`src/rtl/ex_mem1_load_stage_pkg.sv`:
```
// Shared types for the EX->MEM1 load stage: funct3 codes,
// FSM encoding, captured-op bundle and alignment helpers.
package ex_mem1_load_stage_pkg;

  localparam int MEM1_RD_W = 5;

  typedef enum logic [2:0] {
    F3_LB  = 3'b000,
    F3_LH  = 3'b001,
    F3_LW  = 3'b010,
    F3_LBU = 3'b100,
    F3_LHU = 3'b101
  } ld_funct3_e;

  typedef enum logic [1:0] {
    S_IDLE   = 2'd0,
    S_LOOKUP = 2'd1,
    S_MISS   = 2'd2
  } mem1_state_e;

  typedef struct packed {
    ld_funct3_e           funct3;
    logic [1:0]           offset;
    logic [MEM1_RD_W-1:0] rd;
    logic                 is_load;
  } mem1_op_t;

  function automatic logic mem1_misaligned(
    input ld_funct3_e f,
    input logic [1:0] off
  );
    logic half, word;
    half = f inside {F3_LH, F3_LHU};
    word = (f == F3_LW);
    return (half && off[0]) || (word && (off != 2'b00));
  endfunction

endpackage

```
`src/rtl/ex_mem1_load_stage_if.sv`:
```
// EX request, dcache response and writeback bundle for MEM1.
// MEM1_MISALIGN_TRAP_EN adds the o_misalign trap line.
interface ex_mem1_load_stage_if #(
  parameter int XLEN = 32,
  parameter int RD_W = 5
);
  logic            i_valid;
  logic            i_is_load;
  logic [2:0]      i_funct3;
  logic [1:0]      i_mem_addr;
  logic [RD_W-1:0] i_rd;
  logic            i_flush;
  logic            i_dc_hit;
  logic [XLEN-1:0] i_dc_rdata;
  logic            i_dc_refill_valid;
  logic            o_stall;
  logic            o_wb_valid;
  logic [RD_W-1:0] o_wb_rd;
  logic [XLEN-1:0] o_wb_data;
  logic            o_tmo_err;

`ifdef MEM1_MISALIGN_TRAP_EN
  logic            o_misalign;

  modport master (
    output i_valid, i_is_load, i_funct3,
    output i_mem_addr, i_rd, i_flush,
    output i_dc_hit, i_dc_rdata,
    output i_dc_refill_valid,
    input  o_stall, o_wb_valid, o_wb_rd,
    input  o_wb_data, o_tmo_err, o_misalign
  );

  modport slave (
    input  i_valid, i_is_load, i_funct3,
    input  i_mem_addr, i_rd, i_flush,
    input  i_dc_hit, i_dc_rdata,
    input  i_dc_refill_valid,
    output o_stall, o_wb_valid, o_wb_rd,
    output o_wb_data, o_tmo_err, o_misalign
  );
`else
  modport master (
    output i_valid, i_is_load, i_funct3,
    output i_mem_addr, i_rd, i_flush,
    output i_dc_hit, i_dc_rdata,
    output i_dc_refill_valid,
    input  o_stall, o_wb_valid, o_wb_rd,
    input  o_wb_data, o_tmo_err
  );

  modport slave (
    input  i_valid, i_is_load, i_funct3,
    input  i_mem_addr, i_rd, i_flush,
    input  i_dc_hit, i_dc_rdata,
    input  i_dc_refill_valid,
    output o_stall, o_wb_valid, o_wb_rd,
    output o_wb_data, o_tmo_err
  );
`endif

endinterface

```
`src/rtl/ex_mem1_load_stage_align.sv`:
```
// Combinational load aligner: picks byte/half/word from a
// word-aligned dcache word and sign/zero-extends it.
import ex_mem1_load_stage_pkg::*;

module ex_mem1_load_stage_align #(
  parameter int XLEN = 32
) (
  input  logic [XLEN-1:0] word,
  input  ld_funct3_e      funct3,
  input  logic [1:0]      offset,
  output logic [XLEN-1:0] data
);

  logic [7:0]  b;
  logic [15:0] h;
  logic        is_b;
  logic        is_h;
  logic        sx;

  assign b    = word[{offset, 3'b000} +: 8];
  assign h    = word[{offset[1], 4'b0000} +: 16];
  assign is_b = funct3 inside {F3_LB, F3_LBU};
  assign is_h = funct3 inside {F3_LH, F3_LHU};
  assign sx   = !funct3[2];

  always_comb begin
    data = word;
    unique case (1'b1)
      is_b:    data = {{(XLEN-8){sx & b[7]}}, b};
      is_h:    data = {{(XLEN-16){sx & h[15]}}, h};
      default: data = word;
    endcase
  end

endmodule

```
`src/rtl/ex_mem1_load_stage.sv`:
```
// MEM1 load stage: dcache lookup, miss wait and load writeback.
// Optional MEM1_MISALIGN_TRAP_EN traps misaligned half/word ops.
import ex_mem1_load_stage_pkg::*;

module ex_mem1_load_stage #(
  parameter int XLEN     = 32,
  parameter int RD_W     = MEM1_RD_W,
  parameter int MISS_TMO = 255
) (
  input logic                clk,
  input logic                rst,
  ex_mem1_load_stage_if.slave bus
);

  localparam int CNT_W = $clog2(MISS_TMO + 1);

  mem1_state_e     state_q;
  mem1_state_e     state_d;
  mem1_op_t        op_q;
  logic [CNT_W-1:0] cnt_q;
  logic [XLEN-1:0] algn;
  logic            cap;
  logic            live;
  logic            miss_go;
  logic            wb_go;
  logic            stall;
  logic            tmo;
  logic            mis;
  logic            wb_valid;
  logic [RD_W-1:0] wb_rd;
  logic [XLEN-1:0] wb_data;
  logic            tmo_err;

`ifdef MEM1_MISALIGN_TRAP_EN
  assign mis = (state_q == S_LOOKUP) && !bus.i_flush
            && mem1_misaligned(op_q.funct3, op_q.offset);
  assign bus.o_misalign = mis;
`else
  assign mis = 1'b0;
`endif

  // A missing load stalls EX in the very lookup cycle.
  assign cap = bus.i_valid && !bus.i_flush && !stall;
  assign tmo = (state_q == S_MISS)
            && !bus.i_dc_refill_valid
            && (cnt_q == CNT_W'(MISS_TMO - 1));

  ex_mem1_load_stage_align #(
    .XLEN (XLEN)
  ) u_align (
    .word   (bus.i_dc_rdata),
    .funct3 (op_q.funct3),
    .offset (op_q.offset),
    .data   (algn)
  );

  always_ff @(posedge clk) begin
    if (rst) state_q <= S_IDLE;
    else     state_q <= state_d;
  end

  always_comb begin
    state_d = state_q;
    unique case (state_q)
      S_IDLE: begin
        if (cap) state_d = S_LOOKUP;
      end
      S_LOOKUP: begin
        if (miss_go)  state_d = S_MISS;
        else if (cap) state_d = S_LOOKUP;
        else          state_d = S_IDLE;
      end
      S_MISS: begin
        if (bus.i_dc_refill_valid || tmo)
          state_d = S_IDLE;
      end
      default: state_d = S_IDLE;
    endcase
  end

  always_comb begin
    live    = 1'b0;
    miss_go = 1'b0;
    wb_go   = 1'b0;
    stall   = 1'b0;
    unique case (state_q)
      S_LOOKUP: begin
        live    = op_q.is_load && !bus.i_flush && !mis;
        miss_go = live && !bus.i_dc_hit;
        wb_go   = live && bus.i_dc_hit;
        stall   = miss_go;
      end
      S_MISS: begin
        stall = 1'b1;
        wb_go = bus.i_dc_refill_valid;
      end
      default: ;
    endcase
  end

  always_ff @(posedge clk) begin
    if (rst) begin
      op_q     <= '0;
      cnt_q    <= '0;
      wb_valid <= 1'b0;
      wb_rd    <= '0;
      wb_data  <= '0;
      tmo_err  <= 1'b0;
    end else begin
      if (cap) begin
        op_q <= '{
          funct3:  ld_funct3_e'(bus.i_funct3),
          offset:  bus.i_mem_addr,
          rd:      bus.i_rd,
          is_load: bus.i_is_load
        };
      end
      if (state_q == S_MISS && state_d == S_MISS)
        cnt_q <= cnt_q + CNT_W'(1);
      else
        cnt_q <= '0;
      wb_valid <= wb_go;
      if (wb_go) begin
        wb_rd   <= op_q.rd;
        wb_data <= algn;
      end
      if (tmo) tmo_err <= 1'b1;
    end
  end

  assign bus.o_stall    = stall;
  assign bus.o_wb_valid = wb_valid;
  assign bus.o_wb_rd    = wb_rd;
  assign bus.o_wb_data  = wb_data;
  assign bus.o_tmo_err  = tmo_err;

endmodule
```
`src/flat_wrapper.sv`:
```
// flat-port wrapper written by rule: the top's interface ports become plain ports
module ex_mem1_load_stage_flat 
#(
  parameter int XLEN     = 32,
  parameter int RD_W     = MEM1_RD_W,
  parameter int MISS_TMO = 255
)
  (clk, rst, bus_i_valid, bus_i_is_load, bus_i_funct3, bus_i_mem_addr, bus_i_rd, bus_i_flush, bus_i_dc_hit, bus_i_dc_rdata, bus_i_dc_refill_valid, bus_o_stall, bus_o_wb_valid, bus_o_wb_rd, bus_o_wb_data, bus_o_tmo_err);
  ex_mem1_load_stage_if #(.XLEN(XLEN), .RD_W(RD_W)) bus_i ();
  input logic clk;
  input logic rst;
  input wire logic [$bits(bus_i.i_valid)-1:0] bus_i_valid;
  input wire logic [$bits(bus_i.i_is_load)-1:0] bus_i_is_load;
  input wire logic [$bits(bus_i.i_funct3)-1:0] bus_i_funct3;
  input wire logic [$bits(bus_i.i_mem_addr)-1:0] bus_i_mem_addr;
  input wire logic [$bits(bus_i.i_rd)-1:0] bus_i_rd;
  input wire logic [$bits(bus_i.i_flush)-1:0] bus_i_flush;
  input wire logic [$bits(bus_i.i_dc_hit)-1:0] bus_i_dc_hit;
  input wire logic [$bits(bus_i.i_dc_rdata)-1:0] bus_i_dc_rdata;
  input wire logic [$bits(bus_i.i_dc_refill_valid)-1:0] bus_i_dc_refill_valid;
  output wire logic [$bits(bus_i.o_stall)-1:0] bus_o_stall;
  output wire logic [$bits(bus_i.o_wb_valid)-1:0] bus_o_wb_valid;
  output wire logic [$bits(bus_i.o_wb_rd)-1:0] bus_o_wb_rd;
  output wire logic [$bits(bus_i.o_wb_data)-1:0] bus_o_wb_data;
  output wire logic [$bits(bus_i.o_tmo_err)-1:0] bus_o_tmo_err;
  assign bus_i.i_valid = bus_i_valid;
  assign bus_i.i_is_load = bus_i_is_load;
  assign bus_i.i_funct3 = bus_i_funct3;
  assign bus_i.i_mem_addr = bus_i_mem_addr;
  assign bus_i.i_rd = bus_i_rd;
  assign bus_i.i_flush = bus_i_flush;
  assign bus_i.i_dc_hit = bus_i_dc_hit;
  assign bus_i.i_dc_rdata = bus_i_dc_rdata;
  assign bus_i.i_dc_refill_valid = bus_i_dc_refill_valid;
  assign bus_o_stall = bus_i.o_stall;
  assign bus_o_wb_valid = bus_i.o_wb_valid;
  assign bus_o_wb_rd = bus_i.o_wb_rd;
  assign bus_o_wb_data = bus_i.o_wb_data;
  assign bus_o_tmo_err = bus_i.o_tmo_err;
  ex_mem1_load_stage #(.XLEN(XLEN), .RD_W(RD_W), .MISS_TMO(MISS_TMO)) u_core (.clk(clk), .rst(rst), .bus(bus_i));
endmodule
```
`config.mk`:
```
export PLATFORM = asap7
export DESIGN_NAME = ex_mem1_load_stage_flat
export DESIGN_NICKNAME = d
export VERILOG_FILES = /design/src/rtl/ex_mem1_load_stage_pkg.sv /design/src/rtl/ex_mem1_load_stage_if.sv /design/src/rtl/ex_mem1_load_stage_align.sv /design/src/rtl/ex_mem1_load_stage.sv /design/src/flat_wrapper.sv
export SDC_FILE = /design/constraint.sdc
export NUM_CORES = 1
export LEC_CHECK = 0
export BUFFER_PORTS_ARGS = -buffer_cell BUFx4_ASAP7_75t_R
export CORE_MARGIN = 1
export CORE_UTILIZATION = 38
export CORNER = TC
export CTS_CLUSTER_DIAMETER = 30
export DETAILED_ROUTE_END_ITERATION = 16
export PLACE_DENSITY_LB_ADDON = 0.25
export SETUP_SLACK_MARGIN = 2.0
export SYNTH_ARGS = -nofsm -noshare
export SYNTH_HDL_FRONTEND = slang
export SYNTH_SLANG_ARGS = --single-unit
```
`constraint.sdc`:
```
# times in ps, capacitances in fF
create_clock -name clk -period 500 [get_ports clk]
set_clock_uncertainty 15 [all_clocks]
set_input_delay 50 -clock clk [delete_from_list [all_inputs] [get_ports clk]]
set_output_delay 50 -clock clk [all_outputs]
set_load 1 [all_outputs]
```
==> results by group <==
Cells and area
  • Layout Cells excl Fill: 494
  • Layout Utilization: 0.496
  • Nets@finish: 460
  • Multi-input gate area: 22.8 µm²
  • Register Area: 17.5 µm²
  • Fillers: 629
  • Fraction of layout cells with a size suffix above 1: 0.394
  • Area grow syn2layout: 27.0%
  • Post-route cell area: 55.9 µm²
  • ANT cells: 0

Clocking
  • Root Buffer: BUFx4
  • CTS tree: done
  • Post-CTS Repair Setup Buffers: 0
  • Post_cts resized: 0
  • Clock transition at path regs: 23 ps
  • CTS Hold Bufs: 0
  • CTS H-tree depth: 3
  • Num CTS Buffers: 9
  • Clk sinks: 60
  • Worst skew pair latency: 63 ps
  • Longest Clk Path Bufs: 2

Critical path
  • WP buf/inv: 2
  • Worst Setup SP: u_core.op_q[7]$_SDFFE_PP0P_
  • Worst EP required: 540 ps
  • CP max FO: 18
  • Critical path depth in cells: 6
  • CP endpoint: u_core.bus.o_wb_data[28]$_SDFFE_PP0P_
  • Slowest stage delay, CP: 102 ps
  • CP max stage cell: DFFHQNx1
  • Reg2reg path depth: 6
  • CP delay by family, top: compound AO/OA/AOI/OAI gates
  • CP Capture Type: register
  • CP arrival: 372 ps
  • R2r endpoint: u_core.bus.o_wb_data[28]$_SDFFE_PP0P_
  • Reg2reg setup slack: 168 ps
  • Critical path launch point type: register
  • Crit Path Category: register to register
  • R2R Path Start: u_core.op_q[7]$_SDFFE_PP0P_
  • CP cell instances: INVx2, AO21x2, AO22x2, AOI211x1, BUFx3, AOI221x1

Route
  • Via Count: 3,239
  • DRT iter0 DRCs: 87
  • DRC: 0
  • DR WL/cell: 1.87 µm
  • 1st-pass router iterations: 3
  • Vias per cell: 6.56
  • Final WL: 924 µm
  • Antenna viol nets, final: 0

Synth
  • Yosys cell types: 30
  • Post-synthesis simple-gate area fraction: 0.200
  • Yosys reg bits: 60
  • Register area share after synthesis: 0.397
  • Largest family of logic cells by synthesized area: compound AO/OA/AOI/OAI gates
  • Count leader, synth: DFFHQNx1
  • Synth top area share: 0.397
  • Fraction of registers with async set/reset: 0
  • Top cells by count, synth: DFFHQNx1, NAND2x1, INVx1
  • Post-synthesis cell count: 329
  • Xor/xnor share of the synthesized area: 0.00729
  • Synth area leader: DFFHQNx1
  • Synthesized area per cell: 0.134 µm²
  • Yosys warns: 1
  • Post-synthesis adder-cell area fraction: 0
  • Compound-Gate Fraction of Synth Area: 0.312
  • Synth Cell Area: 44.0 µm²
  • Synth area leaders: DFFHQNx1, AOI221x1, NAND2x1
  • Syn_nets: 378
  • Top_reg_cell synth: DFFHQNx1

Flow run
  • MaxCap Viol Count: 0

Placed design
  • GPL Wtd Cong: 0.511
  • Dpl hpwl: 687 µm
  • Placed inst area: 54.0 µm²
  • Number of I/O port buffers: 88
  • Placed cells: 478
  • Pre-CTS WS: 169 ps

Global routing
  • Gr ovfl total: 0
  • Largest net degree at the start of global routing: 41
  • Vias in the first global route: 3,099
  • First-pass GRT wire length: 1480 µm
  • GRT Util Overall: 0.0711

Timing
  • Post-layout worst setup margin: 168 ps
  • Worst slew pin tran: 188 ps
  • Relative slew slack: 0.413
  • RSZ-0062 raised after global routing: no
  • Tcrit/Tclk final: 0.665
  • Hold Violations, Final: 0
  • Slew Limit Fails: 0
  • Minimum clock period: 332 ps
  • Max Fclk: 3010 MHz
  • Total negative slack: 0 ps
  • Fin Hold WS: 5.60 ps
  • Final setup fails: 0

Worst hold path
  • Hold crit path type: input port to register

Die
  • Full die area: 163 µm²
  • Die extent in y: 12.8 µm
  • Row count: 39
  • Initial Util: 0.391
  • Ports: 89
  • Die Wd: 12.8 µm
  • Core area: 113 µm²

Power
  • Leakage: 52.3 nW
  • Worst vdd ir: 2.47 mV
  • PwrDens: 5570 nW/µm²
  • Design Power: 0.311 mW

Status
  • Outcome: finished clean
==> placed cells by master, fill, tap and decap left out, types with 2 or more instances in the layout <==
cell type,n
AND2x2,16
AND3x1,7
AND4x1,2
AO21x1,15
AO22x1,14
AOI211x1,2
AOI21x1,10
AOI221x1,24
AOI22x1,2
BUFx3,2
BUFx4,97
DFFHQNx1,60
INVx1,48
INVx2,2
INVx3,3
INVx5,2
NAND2x1,55
OA211x2,24
OA21x2,7
OR2x2,3
OR3x1,5
OR5x1,3
XOR2x2,2
==> final cells by class <==
class | count | share of cell area
tap | 78 | 0.0407
clock inverter | 6 | 0.00965
sequential | 60 | 0.313
clock buffer | 10 | 0.0243
inverter | 50 | 0.0397
multi-input combinational | 200 | 0.409
timing repair buffer | 90 | 0.164
==> metal layers <==
metal | wire length, µm | share of wire | GRT usage
M7 | 0 | 0 | 0
M6 | 0 | 0 | 0
M5 | 54 | 0.058 | 0.0371
M4 | 65 | 0.070 | 0.0216
M3 | 405 | 0.44 | 0.125
M2 | 398 | 0.43 | 0.169
==> cell families after synthesis <==
logic type	count (synthesis)
AND/OR/NAND/NOR	97
XOR/XNOR	2
buffers and inverters	69
flip-flops	60
AO/OA/AOI/OAI	101
==> worst min path at each step <==
| stage | slack [ps] | endpoint | from | depth (start not counted) |
|---|---|---|---|---|
| CTS | 4 | u_core.bus.o_tmo_err$_SDFFE_PP0P_ | bus_i_dc_refill_valid | 3 |
| detailed placement | 39 | u_core.bus.o_tmo_err$_SDFFE_PP0P_ | u_core.bus.o_tmo_err$_SDFFE_PP0P_ | 1 |
| global placement | 39 | u_core.bus.o_tmo_err$_SDFFE_PP0P_ | u_core.bus.o_tmo_err$_SDFFE_PP0P_ | 1 |
| finish | 6 | u_core.bus.o_tmo_err$_SDFFE_PP0P_ | bus_i_dc_refill_valid | 3 |
| floorplan | 37 | u_core.bus.o_tmo_err$_SDFFE_PP0P_ | u_core.bus.o_tmo_err$_SDFFE_PP0P_ | 1 |
| global route | 3 | u_core.bus.o_tmo_err$_SDFFE_PP0P_ | bus_i_dc_refill_valid | 3 |
==> power by group <==
part | switching (mW) | leakage [nW] | internal [mW]
combinational | 0.0201 | 36.6 | 0.0244
sequential | 0.00356 | 13.2 | 0.145
clock | 0.0605 | 2.43 | 0.0584
total | 0.0841 | 52.3 | 0.227
==> worst register-to-register path, delay by kind of cell (launching register included) <==
family,cells,stage delay (ps)
buf+inv,2,83
flops,1,102
compound gates,4,126
==> registers in the layout, summed over array words and instances (netlist names) <==
register and flops:
u_core.bus.o_tmo_err 1, u_core.bus.o_wb_valid 1, u_core.op_q 11, u_core.bus.o_wb_data 32
u_core.state_q 2, u_core.bus.o_wb_rd 5, u_core.cnt_q 8
Note: power is estimated with default switching activity, not from simulation.
